==> src/rtl/fp16_norm_pack.sv <==
`default_nettype none
// ============================================================================
// Module      : fp16_norm_pack
// Description : Output stage of the binary16 adder. Normalizes the raw post-add
//               sign/exponent/mantissa one shift per cycle, then packs the word.
// Revision    : 1.0 - initial release
// ============================================================================
module fp16_norm_pack #(
    parameter int EXP_W = 5,
    parameter int MAN_W = 10
) (
    input  logic                   clk,
    input  logic                   rst,
    input  logic                   in_valid,
    output logic                   in_ready,
    input  logic                   in_sgn,
    input  logic [EXP_W-1:0]       in_exp,
    input  logic [MAN_W+1:0]       in_mant,
    output logic                   out_valid,
    input  logic                   out_ready,
    output logic [EXP_W+MAN_W:0]   out_result,
    output logic                   out_zero,
    output logic                   out_ovf
);

    localparam int              c_res_w   = 1 + EXP_W + MAN_W;
    localparam logic [EXP_W:0]  c_exp_max = {1'b0, {EXP_W{1'b1}}};
    localparam logic [EXP_W:0]  c_exp_one = {{EXP_W{1'b0}}, 1'b1};

    typedef enum logic [1:0] {
        ST_IDLE = 2'd0,
        ST_NORM = 2'd1,
        ST_DONE = 2'd2
    } state_t;

    state_t               r_state;
    logic                 r_sgn;
    logic [EXP_W:0]       r_exp;
    logic [MAN_W+1:0]     r_mant;
    logic                 r_valid;
    logic [c_res_w-1:0]   r_result;
    logic                 r_zero;
    logic                 r_ovf;

    logic [EXP_W:0]       w_exp_inc;
    logic [EXP_W:0]       w_exp_dec;
    logic [MAN_W-1:0]     w_frac;

    // One bit of exponent headroom so a carry increment can be compared without wrap
    assign w_exp_inc = r_exp + c_exp_one;
    assign w_exp_dec = r_exp - c_exp_one;
    assign w_frac    = r_mant[MAN_W-1:0];

    assign in_ready   = (r_state == ST_IDLE) && !rst;
    assign out_valid  = r_valid;
    assign out_result = r_result;
    assign out_zero   = r_zero;
    assign out_ovf    = r_ovf;

    always_ff @(posedge clk) begin
        if (rst) begin
            r_state  <= ST_IDLE;
            r_sgn    <= 1'b0;
            r_exp    <= '0;
            r_mant   <= '0;
            r_valid  <= 1'b0;
            r_result <= '0;
            r_zero   <= 1'b0;
            r_ovf    <= 1'b0;
        end else begin
            case (r_state)
                ST_IDLE: begin
                    if (in_valid) begin
                        r_sgn   <= in_sgn;
                        // A zero exponent carries the same scale as exponent one
                        r_exp   <= (in_exp == '0) ? c_exp_one : {1'b0, in_exp};
                        r_mant  <= in_mant;
                        r_state <= ST_NORM;
                    end
                end

                ST_NORM: begin
                    if (r_exp == c_exp_max) begin
                        r_result <= {r_sgn, r_exp[EXP_W-1:0], w_frac};
                        r_valid  <= 1'b1;
                        r_state  <= ST_DONE;
                    end else if (r_mant == '0) begin
                        r_result <= '0;
                        r_zero   <= 1'b1;
                        r_valid  <= 1'b1;
                        r_state  <= ST_DONE;
                    end else if (r_mant[MAN_W+1]) begin
                        r_mant <= r_mant >> 1;
                        r_exp  <= w_exp_inc;
                        if (w_exp_inc == c_exp_max) begin
                            r_result <= {r_sgn, {EXP_W{1'b1}}, {MAN_W{1'b0}}};
                            r_ovf    <= 1'b1;
                            r_valid  <= 1'b1;
                            r_state  <= ST_DONE;
                        end
                    end else if (r_mant[MAN_W]) begin
                        r_result <= {r_sgn, r_exp[EXP_W-1:0], w_frac};
                        r_valid  <= 1'b1;
                        r_state  <= ST_DONE;
                    end else if (r_exp <= c_exp_one) begin
                        r_result <= {r_sgn, {EXP_W{1'b0}}, w_frac};
                        r_valid  <= 1'b1;
                        r_state  <= ST_DONE;
                    end else begin
                        r_mant <= r_mant << 1;
                        r_exp  <= w_exp_dec;
                    end
                end

                ST_DONE: begin
                    if (out_ready) begin
                        r_valid <= 1'b0;
                        r_zero  <= 1'b0;
                        r_ovf   <= 1'b0;
                        r_state <= ST_IDLE;
                    end
                end

                default: r_state <= ST_IDLE;
            endcase
        end
    end

endmodule
`default_nettype wire
==> config.mk <==
export PLATFORM = asap7
export DESIGN_NAME = fp16_norm_pack
export DESIGN_NICKNAME = d
export VERILOG_FILES = /design/src/rtl/fp16_norm_pack.sv
export SDC_FILE = /design/constraint.sdc
export NUM_CORES = 1
export LEC_CHECK = 0
export BUFFER_PORTS_ARGS = -buffer_cell BUFx2_ASAP7_75t_R
export CORE_ASPECT_RATIO = 1.2
export CORE_MARGIN = 1
export CORE_UTILIZATION = 60
export CORNER = TC
export CTS_CLUSTER_SIZE = 30
export DETAILED_ROUTE_END_ITERATION = 10
export GPL_ROUTABILITY_DRIVEN = 0
export GPL_TIMING_DRIVEN = 0
export PLACE_DENSITY_LB_ADDON = 0.05
export SETUP_SLACK_MARGIN = 2.0
export SYNTH_ARGS = -nofsm -noshare
export SYNTH_HDL_FRONTEND = slang
export SYNTH_SLANG_ARGS = --single-unit
==> constraint.sdc <==
# times in ps, capacitances in fF
create_clock -name clk -period 709 [get_ports clk]
set_clock_uncertainty 15 [all_clocks]
set_input_delay 70.9 -clock clk [delete_from_list [all_inputs] [get_ports clk]]
set_output_delay 70.9 -clock clk [all_outputs]
set_load 5 [all_outputs]
Word level (Yosys, flattened, before mapping) --
Cells that the tools add are included. W data, S select, Z words.
Storage, ports and cells: flip-flop bits (word level) 40, input port bits 22, output and inout port bits 20, logic and storage cells 89
Operators by class: mux-type cells 45, magnitude comparators 1, add/subtract/negate cells 2, equal/unequal tests 16, reductions and logical operators 16
Operators by type and width (count):
- $mux W16 | 6
- $mux W12 | 3
- $mux W6 | 6
- $mux W11 | 3
- $pmux W12 S2 | 1
- $mux W2 | 8
- $reduce_and A4 Y1 | 4
- $ne A2 B2 Y1 const B | 7
- $eq A6 B5 Y1 const B | 2
- $logic_not A12 Y1 | 1
- $mux W1 | 12
- $pmux W6 S2 | 1
- $reduce_and A6 Y1 | 2
- $add A6 B1 Y6 const B | 1
- $le A6 B1 Y1 const B | 1
- $ne A3 B3 Y1 const B | 2
- $ne A6 B6 Y1 const B | 1
- $pmux W1 S2 | 3
- $pmux W2 S3 | 1
- $sub A6 B1 Y6 const B | 1
- $logic_not A5 Y1 | 1
- $mux W5 | 1
- $ne A5 B5 Y1 const B | 1
- $reduce_bool A5 Y1 | 1
- 9 further kinds | 10

Depth between registers and ports, before layout --
Gate-level depths: netlist (run 1).
word-level depth 7, gate-level depth with buffers 8, mapped depth without buffers 5

Worst setup path before layout (run 1) --
No wires, ideal clock.
kind register to register, from register r_exp[4], to register r_result[9], in the netlist out_result[9], setup time 20.7 ps, arrival time 273.6 ps, cell stages (with the launch flop) 8, buffers on the path 2, period minus slack after synthesis 309.3 ps, path slack 399.7 ps, required time 673.3 ps, cells stage by stage DFFHQNx1 -> AND5x2 -> OR2x2 -> BUFx6f -> NOR3x2 -> BUFx12f -> OR4x1 -> OAI21x1
Between the ends: word-level cells in the longest chain between the ends 4, elaborated cells between the ends (all ways) 8, classes of those cells add/sub: 1; order compare: 1; eq/ne: 3; mux: 1; reduce/logical: 2
RTL lines:
- start, declared | RTL line 38 | logic [EXP_W:0] r_exp;
- start signal, assigned | RTL line 76 | r_exp <= (in_exp == '0) ? c_exp_one : {1'b0, in_exp};
- start signal, assigned | RTL line 94 | r_exp <= w_exp_inc;
- start signal, assigned | RTL line 111 | r_exp <= w_exp_dec;
- $add A6 B1 Y6 | RTL line 50 | assign w_exp_inc = r_exp + c_exp_one;
- $eq A6 B5 Y1 | RTL line 95 | if (w_exp_inc == c_exp_max) begin
- $ne A4 B1 Y1 (no source line)
- $reduce_and A3 Y1 (no source line)
- end signal, assigned | RTL line 96 | r_result <= {r_sgn, {EXP_W{1'b1}}, {MAN_W{1'b0}}};
- end signal, assigned | RTL line 102 | r_result <= {r_sgn, r_exp[EXP_W-1:0], w_frac};
- end signal, assigned | RTL line 106 | r_result <= {r_sgn, {EXP_W{1'b0}}, w_frac};
- end, declared | RTL line 41 | logic [c_res_w-1:0] r_result;
Parallel ways exist; a longest one is shown, timed or not. A chain may end at the register's enable or synchronous reset.

Final worst setup path (run 1) --
Ends and elaborated chain as after synthesis.

==> results of run 1 <==
## cells in the mapped netlist, types with 9 or more instances
master                instances  area share
DFFHQNx1_ASAP7_75t_R         40        0.31
INVx1_ASAP7_75t_R            31       0.036
OA211x2_ASAP7_75t_R          21       0.065
OAI21x1_ASAP7_75t_R          21       0.065
AND3x1_ASAP7_75t_R           16       0.037
OR3x1_ASAP7_75t_R            16       0.037
OR2x2_ASAP7_75t_R            13       0.030
AO21x1_ASAP7_75t_R           12       0.028
AOI211x1_ASAP7_75t_R         11       0.051
BUFx2_ASAP7_75t_R            10       0.019
NOR2x1_ASAP7_75t_R            9       0.021
OA21x2_ASAP7_75t_R            9       0.024
OR4x1_ASAP7_75t_R             9       0.024
## routing by layer
| layer | up-vias | GRT usage | wire length (um) |
|---|---|---|---|
| M2 | 1507 | 0.2171 | 290 |
| M4 | 26 | 0.02950 | 69 |
| M6 | 0 | 0 | 0 |
| M5 | 0 | 0.02066 | 19 |
| M1 | 1132 | - | - |
| M3 | 163 | 0.2098 | 395 |
| M7 | - | 0 | 0 |
## per-stage QoR
stage | utilization | cells | hold WS (ps) | setup slack [ps] | area, um2
2_1_floorplan | - | 289 | 43.98 | 399.7 | 37.73
3_3_place_gp | 0.7063 | 391 | 46.49 | 378.9 | 42.46
3_5_place_dp | 0.7063 | 391 | 45.86 | 377.8 | 42.46
5_1_grt | 0.7174 | 399 | 15.97 | 362.5 | 43.13
6_report | 0.7174 | 399 | 18.40 | 369.9 | 43.13
4_1_cts | 0.7174 | 399 | 17.55 | 373.4 | 43.13
## cell families after synthesis
group	after synthesis
AOI/OAI and AO/OA	95
and+or+nand+nor	94
DFF	40
xor gates and xnor gates	2
buffers and inverters	58
## worst paths after layout
check | to | depth (start not counted)
worst max-delay path | out_result[9] | 7
worst min-delay path | r_mant[0] | 3
worst max register to register | out_result[9] | 7
worst min register to register | out_result[12] | 1
## layout make-up
cell class / instances / share of cell area
Inverter: 32 / 0.03313
Clock buffer: 7 / 0.01386
Tap cell: 62 / 0.04192
Clock inverter: 1 / 0.001690
Buffer: 26 / 0.06660
Multi-Input combinational cell: 191 / 0.5047
Sequential cell: 40 / 0.2705
Timing Repair Buffer: 40 / 0.06761
## power by group
part | switching (W) | total, W | internal [W]
registers | 0.0000209 | 0.000128 | 0.000107
clock network | 0.0000223 | 0.0000352 | 0.0000129
logic | 0.000168 | 0.000311 | 0.000143
total | 0.000212 | 0.000474 | 0.000262
## worst max-delay path, delay by kind of cell (launching register included)
| kind | cells | cell delay, ps |
|---|---|---|
| simple gates | 4 | 163 |
| flops | 1 | 82 |
| compound gates | 1 | 10 |
| buf+inv | 2 | 50 |
## flip-flops by register name (all words and copies together), names as in the netlist
| register | count |
|---|---|
| out_ovf | 1 |
| out_valid | 1 |
| r_exp | 6 |
| r_sgn | 1 |
| out_zero | 1 |
| r_state | 2 |
| out_result | 16 |
| r_mant | 12 |
==> qor_table.md, run 1 <==
| Step | Parameter | Reported |
|---|---|---|
| routing | Wirelength per Cell | 1.942 um |
| clocking | Setup repair bufs after CTS | 0 |
| yosys | Area of the mapped netlist | 37.73 um2 |
| routing | First-iteration detailed-routing DRC count | 86 |
| pwr | Final Power | 0.0004740 W |
| timing | Relative max-transition margin | 0.6983 |
| cells and area | Antenna fix cells | 0 |
| yosys | Adder and majority cell fraction of the synthesized area | 0 |
| die | Die H | 10.69 um |
| timing | Max-slew violation count | 0 |
| routing | WL final | 775 um |
| critical path | Critical path launch point | r_exp[4] |
| hold path | Hold/Removal Path Class | in2reg |
| cells and area | Sequential cell area in the final layout | 11.66 um2 |
| critical path | Worst setup path category | reg2reg |
| die | Num ports | 42 |
| clocking | Maximum level of the CTS H-tree | 2 |
| clocking | CTS Hold Buffers Added | 0 |
| placed design | IO buf count | 40 |
| clocking | Buffer depth of the longest clock path | 2 |
| yosys | Post-Syn Instances | 289 |
| critical path | Critical path's largest stage delay | 82 ps |
| pwr | Leakage Power | 37.54 nW |
| routing | Via count | 2828 |
| yosys | Share of async-settable or async-resettable flops after synthesis | 0 |
| critical path | CP max-delay cell | DFFHQNx1_ASAP7_75t_R |
| run status | Status | finished clean |
| clocking | TritonCTS clock tree | done |
| grt | Total grt overflow | 0 |
| grt | Largest net degree at the start of global routing | 13 |
| hold path | Worst hold path startpoint | in_mant[0] |
| die | Starting density of the core | 0.6277 |
| timing | Sum of negative setup slack | 0 ps |
| die | Core outline area | 60.11 um2 |
| routing | Via count normalized by instance count | 7.088 |
| clocking | Root buffer cell | BUFx2_ASAP7_75t_R |
| yosys | Synthesized net count | 311 |
| clocking | TritonCTS buffer count | 5 |
| critical path | Crit path max fanout | 10 |
| grt | Via count of the first global-routing pass | 2649 |
| cells and area | Filler Cell Count | 344 |
| cells and area | Area growth from synthesis to layout | 14.30% |
| pwr | Ratio of total power to cell area | 10990 mW/mm2 |
| yosys | #FFs+latches synth | 40 |
| critical path | Data required time at the worst endpoint | 735 ps |
| critical path | Launching element type of the critical path | register |
| yosys | Post-synthesis compound-gate area fraction | 0.3141 |
| run | Number of maximum-capacitance constraint violations | 0 |
| critical path | Critical Path AT | 365 ps |
| yosys | Top_reg_cell synth | DFFHQNx1_ASAP7_75t_R |
| yosys | Warnings from Yosys | 1 |
| clocking | Clock slew at reported path FFs | 38 ps |
| cells and area | Share of layout cells above drive strength 1 | 0.4125 |
| placed design | Placed wire-length estimate after detailed placement | 589.4 um |
| yosys | Sequential area share after synthesis | 0.3091 |
| yosys | Post-synthesis simple-gate area fraction | 0.2543 |
| clocking | Sink Count | 40 |
| yosys | Xor/xnor cell area share of the yosys netlist | 0.008501 |
| timing | Share of the clock period used by the worst path after layout | 0.4782 |
| yosys | Count of cell types in the netlist | 41 |
| critical path | Element type at the critical path end | register |
| yosys | Syn_area_per_cell | 0.1306 um2 |
| timing | Setup violators final | 0 |
| timing | Worst Tran Pin Value | 96.55 ps |
| critical path | Worst-path cell chain | AND5x2 > OR2x2 > BUFx6f > NOR3x2 > BUFx12f > OR4x1 > OAI21x1 |
| grt | First-pass GRT wire length | 1264 um |
| cells and area | Commonest cells after routing, fill and taps aside | BUFx2_ASAP7_75t_R (55), DFFHQNx1_ASAP7_75t_R (40), INVx1_ASAP7_75t_R (31) |
| cells and area | Area used by multi-input combinational logic | 21.77 um2 |
| clocking | Resize count post-CTS | 0 |
| timing | Max Clock Freq | 2949 MHz |
| critical path | Reg-to-reg setup timing slack | 370 ps |
| yosys | Main combinational cell family by area after synthesis | compound AO/OA/AOI/OAI gates |
| grt | Global-route usage over all layers | 0.09897 |
| routing | DR DRC count | 0 |
| cells and area | Most common library cell in the layout ignoring fill and taps | BUFx2_ASAP7_75t_R |
| routing | Remaining number of nets flagged by the antenna check after routing | 0 |
| routing | Pre-Repair DR Iteration Count | 4 |
| die | Width of the chip | 9.239 um |
| cells and area | Fin nets | 358 |
| clocking | Clk Latency, worst-skew pair | 55 ps |
| timing | Clock period minus final worst setup slack | 339.1 ps |
| die | Die Area | 98.74 um2 |
| timing | Final hold viol count | 0 |
| pwr | Maximum VDD drop | 0.002454 V |
| timing | RSZ-0062 raised after global routing | false |
| die | Number of placement rows | 31 |
| critical path | Source of the worst register-to-register timing path | r_exp[4] |
No activity file was read; power rests on OpenSTA's default activity.
==> inputs of run 2 (changes only) <==
ABC_AREA = 1   (was unset)
CORE_UTILIZATION = 59   (was 60)
clock period = 330 ps   (was 709 ps; I/O delays follow)
==> run 2 against run 1 <==
- core utilization increased by 1.1 points
- global-route usage rose by 0.12 points
- maximum frequency is 7.6% higher
- combinational power rose by 42%
- wire length up 9.0%
- largest cell class unchanged
==> qor_table.md, run 2 <==
| Step | Parameter | Reported |
|---|---|---|
| cells and area | Fin nets | 463 |
| run status | Status | finished clean |
| routing | Via count | 3252 |
| cells and area | Antenna fix cells | 0 |
| die | Num ports | 42 |
| routing | DR DRC count | 0 |
| yosys | Count of cell types in the netlist | 27 |
| critical path | Launching element type of the critical path | register |
| placed design | IO buf count | 40 |
| die | Width of the chip | 9.737 um |
| die | Core outline area | 70.39 um2 |
| die | Die Area | 109.9 um2 |
| routing | Wirelength per Cell | 1.657 um |
| yosys | Top cells by count, synth | OAI21x1_ASAP7_75t_R (62), INVx1_ASAP7_75t_R (50), AOI21x1_ASAP7_75t_R (43), DFFHQNx1_ASAP7_75t_R (40), NOR2x1_ASAP7_75t_R (36) |
| yosys | Library cell with the largest summed area after synthesis | DFFHQNx1_ASAP7_75t_R |
| timing | Final hold viol count | 0 |
| routing | First-iteration detailed-routing DRC count | 35 |
| critical path | Cell repeated most along the worst path | AOI21x1_ASAP7_75t_R |
| pwr | Leakage Power | 43.45 nW |
| timing | Max Clock Freq | 3172 MHz |
| cells and area | Commonest cells after routing, fill and taps aside | BUFx2_ASAP7_75t_R (82), OAI21x1_ASAP7_75t_R (62), INVx1_ASAP7_75t_R (49) |
| hold path | Worst hold path startpoint | in_exp[2] |
| yosys | Share of async-settable or async-resettable flops after synthesis | 0 |
| placed design | Placed wire-length estimate after detailed placement | 667.8 um |
| routing | Sum of M3 wire segment lengths after detailed routing | 450 um |
| yosys | Sequential area share after synthesis | 0.2752 |
| clocking | Buffer depth of the longest clock path | 2 |
| cells and area | Most common library cell in the layout ignoring fill and taps | BUFx2_ASAP7_75t_R |
| yosys | Syn_area_per_cell | 0.1181 um2 |
| yosys | #FFs+latches synth | 40 |
| routing | WL final | 845 um |
| clocking | TritonCTS clock tree | done |
| critical path | Family with the most delay on the worst path | compound AO/OA/AOI/OAI gates |
| timing | Share of the clock period used by the worst path after layout | 0.9553 |
| hold path | Hold/Removal Path Class | in2reg |
| critical path | CP max-delay cell | DFFHQNx1_ASAP7_75t_R |
| critical path | Critical path's largest stage delay | 61 ps |
| routing | Remaining number of nets flagged by the antenna check after routing | 0 |
| yosys | Most instantiated library cell after synthesis | OAI21x1_ASAP7_75t_R |
| grt | First-pass GRT wire length | 1398 um |
| cells and area | Area growth from synthesis to layout | 21.05% |
| critical path | Buffering stage count on the worst path with inverters included | 3 |
| clocking | Sink Count | 40 |
| run | Number of maximum-capacitance constraint violations | 0 |
| critical path | Worst-path cell chain | BUFx6f > NOR2x2 > NAND2x2 > INVx2 > AOI21x1 > AOI21x1 > NOR2x2 > BUFx12f > OAI21x1 > AOI21x1 |
| grt | Total grt overflow | 0 |
| pwr | Ratio of total power to cell area | 14930 mW/mm2 |
| yosys | Synth top area cells | DFFHQNx1_ASAP7_75t_R (28%), OAI21x1_ASAP7_75t_R (17%), AOI21x1_ASAP7_75t_R (12%) |
| timing | Worst Tran Pin Value | 91.14 ps |
| critical path | Worst setup path category | reg2reg |
| routing | Routed length on M2 | 289 um |
| timing | Clock period minus final worst setup slack | 315.2 ps |
| timing | Sum of negative setup slack | 0 ps |
| yosys | Area of the mapped netlist | 42.38 um2 |
| cells and area | Share of layout cells above drive strength 1 | 0.3281 |
| critical path | Critical Path AT | 341 ps |
| routing | Pre-Repair DR Iteration Count | 2 |
| yosys | Area share of the largest cell type after synthesis | 0.2752 |
| timing | RSZ-0062 raised after global routing | false |
| timing | Setup violators final | 0 |
| clocking | Clock slew at reported path FFs | 42 ps |
| grt | Largest net degree at the start of global routing | 14 |
| die | Starting density of the core | 0.6021 |
| routing | Via count normalized by instance count | 6.376 |
| yosys | Top_reg_cell synth | DFFHQNx1_ASAP7_75t_R |
| die | Die H | 11.28 um |
| clocking | Clk Latency, worst-skew pair | 56 ps |
| critical path | Reg-to-reg setup timing slack | 15 ps |
| critical path | Element type at the critical path end | register |
| routing | Total length of routed M4 wires | 56 um |
| clocking | Root buffer cell | BUFx2_ASAP7_75t_R |
| critical path | Source of the worst register-to-register timing path | r_exp[0] |
| cells and area | Max FFs per register | 16 |
| grt | Global-route usage over all layers | 0.1002 |
| pwr | Maximum VDD drop | 0.003635 V |
| timing | Worst hold margin | 2.371 ps |
| critical path | Critical path launch point | r_exp[0] |
| critical path | Crit path max fanout | 10 |
| grt | Via count of the first global-routing pass | 3113 |
| yosys | Synthesized net count | 381 |
| yosys | Warnings from Yosys | 1 |
| timing | Relative max-transition margin | 0.7152 |
| clocking | Maximum level of the CTS H-tree | 2 |
| die | Number of placement rows | 34 |
| clocking | TritonCTS buffer count | 5 |
| timing | Max-slew violation count | 0 |
| critical path | Data required time at the worst endpoint | 356 ps |
| yosys | Post-Syn Instances | 359 |
## run 2: changes by cell type after synthesis, moves of 10 or more
cell                  previous run  this run
NAND2x1_ASAP7_75t_R              5        32
AOI21x1_ASAP7_75t_R              4        43
NOR2x1_ASAP7_75t_R               9        36
INVx1_ASAP7_75t_R               31        50
AOI211x1_ASAP7_75t_R            11         0
AND3x1_ASAP7_75t_R              16         6
OR3x1_ASAP7_75t_R               16         2
OR2x2_ASAP7_75t_R               13         1
OAI21x1_ASAP7_75t_R             21        62
OA211x2_ASAP7_75t_R             21         0
## run 2: area by class of cell
| class | count | area, um2 |
|---|---|---|
| buffer | 24 | 2.581 |
| clock buffer | 7 | 1.006 |
| sequential | 40 | 11.66 |
| multi-input combinational | 241 | 25.98 |
| fill | 421 | 19.09 |
| inverter | 54 | 2.435 |
| tap | 68 | 1.983 |
| timing repair buffer | 75 | 5.584 |
| clock inverter | 1 | 0.07290 |
## run 2: path summary, 6_finish.rpt
path	end	cells after the start
min reg2reg	out_zero	1
max reg2reg	r_mant[8]	10
max	r_mant[8]	10
min	r_exp[2]	5
## run 2: what timing repair did
action                                  in CTS  in global routing
hold endpoints to repair                    20                  4
cloned                                       0                  0
setup buffers                                7                  1
hold buffers                                23                  4
pin swaps                                    2                  2
endpoints found under the setup margin      32                 26
resized for setup                            3                  2
## run 2: per-stage QoR
step	cell area [um2]	cells	setup slack (ps)	power (W)	utilization
6_report	51.31	510	14.76	0.0007658	0.7289
5_1_grt	51.31	510	6.866	0.0007917	0.7289
4_1_cts	50.81	505	6.536	0.0007607	0.7218
3_5_place_dp	47.28	467	-17.48	0.0006378	0.6717
3_3_place_gp	47.28	467	-13.47	0.0006342	0.6717
2_1_floorplan	42.38	359	10.75	0.0005818	-
## run 2: kinds of logic (layout without fill, tap and decap cells)
kind of cell,count (synthesis),after routing,synth area share
buffers and inverters,78,161,0.1176
AOI/OAI and AO/OA,131,131,0.3495
and+or+nand+nor,109,109,0.2539
xor gates and xnor gates,1,1,0.003784
DFF,40,40,0.2752
## run 2: worst reg2reg max path: stages (launching register included)
cell and delay [ps]:
DFFHQNx1_ASAP7_75t_R 61, BUFx6f_ASAP7_75t_R 24, NOR2x2_ASAP7_75t_R 22, NAND2x2_ASAP7_75t_R 26
INVx2_ASAP7_75t_R 14, AOI21x1_ASAP7_75t_R 23, AOI21x1_ASAP7_75t_R 27, NOR2x2_ASAP7_75t_R 29
BUFx12f_ASAP7_75t_R 28, OAI21x1_ASAP7_75t_R 18, AOI21x1_ASAP7_75t_R 13
## run 2: power breakdown
part | switching, W | internal [W]
clock network | 0.0000506 | 0.0000593
logic | 0.000280 | 0.000164
registers | 0.0000188 | 0.000194
total | 0.000349 | 0.000417
## run 2: metal layers
layer,GRT usage,vias up,share of wire
M1,-,1314,-
M2,0.1911,1724,0.34
M3,0.2282,175,0.53
M4,0.02111,39,0.066
M5,0.04271,0,0.057
M6,0,0,0
M7,0,-,0
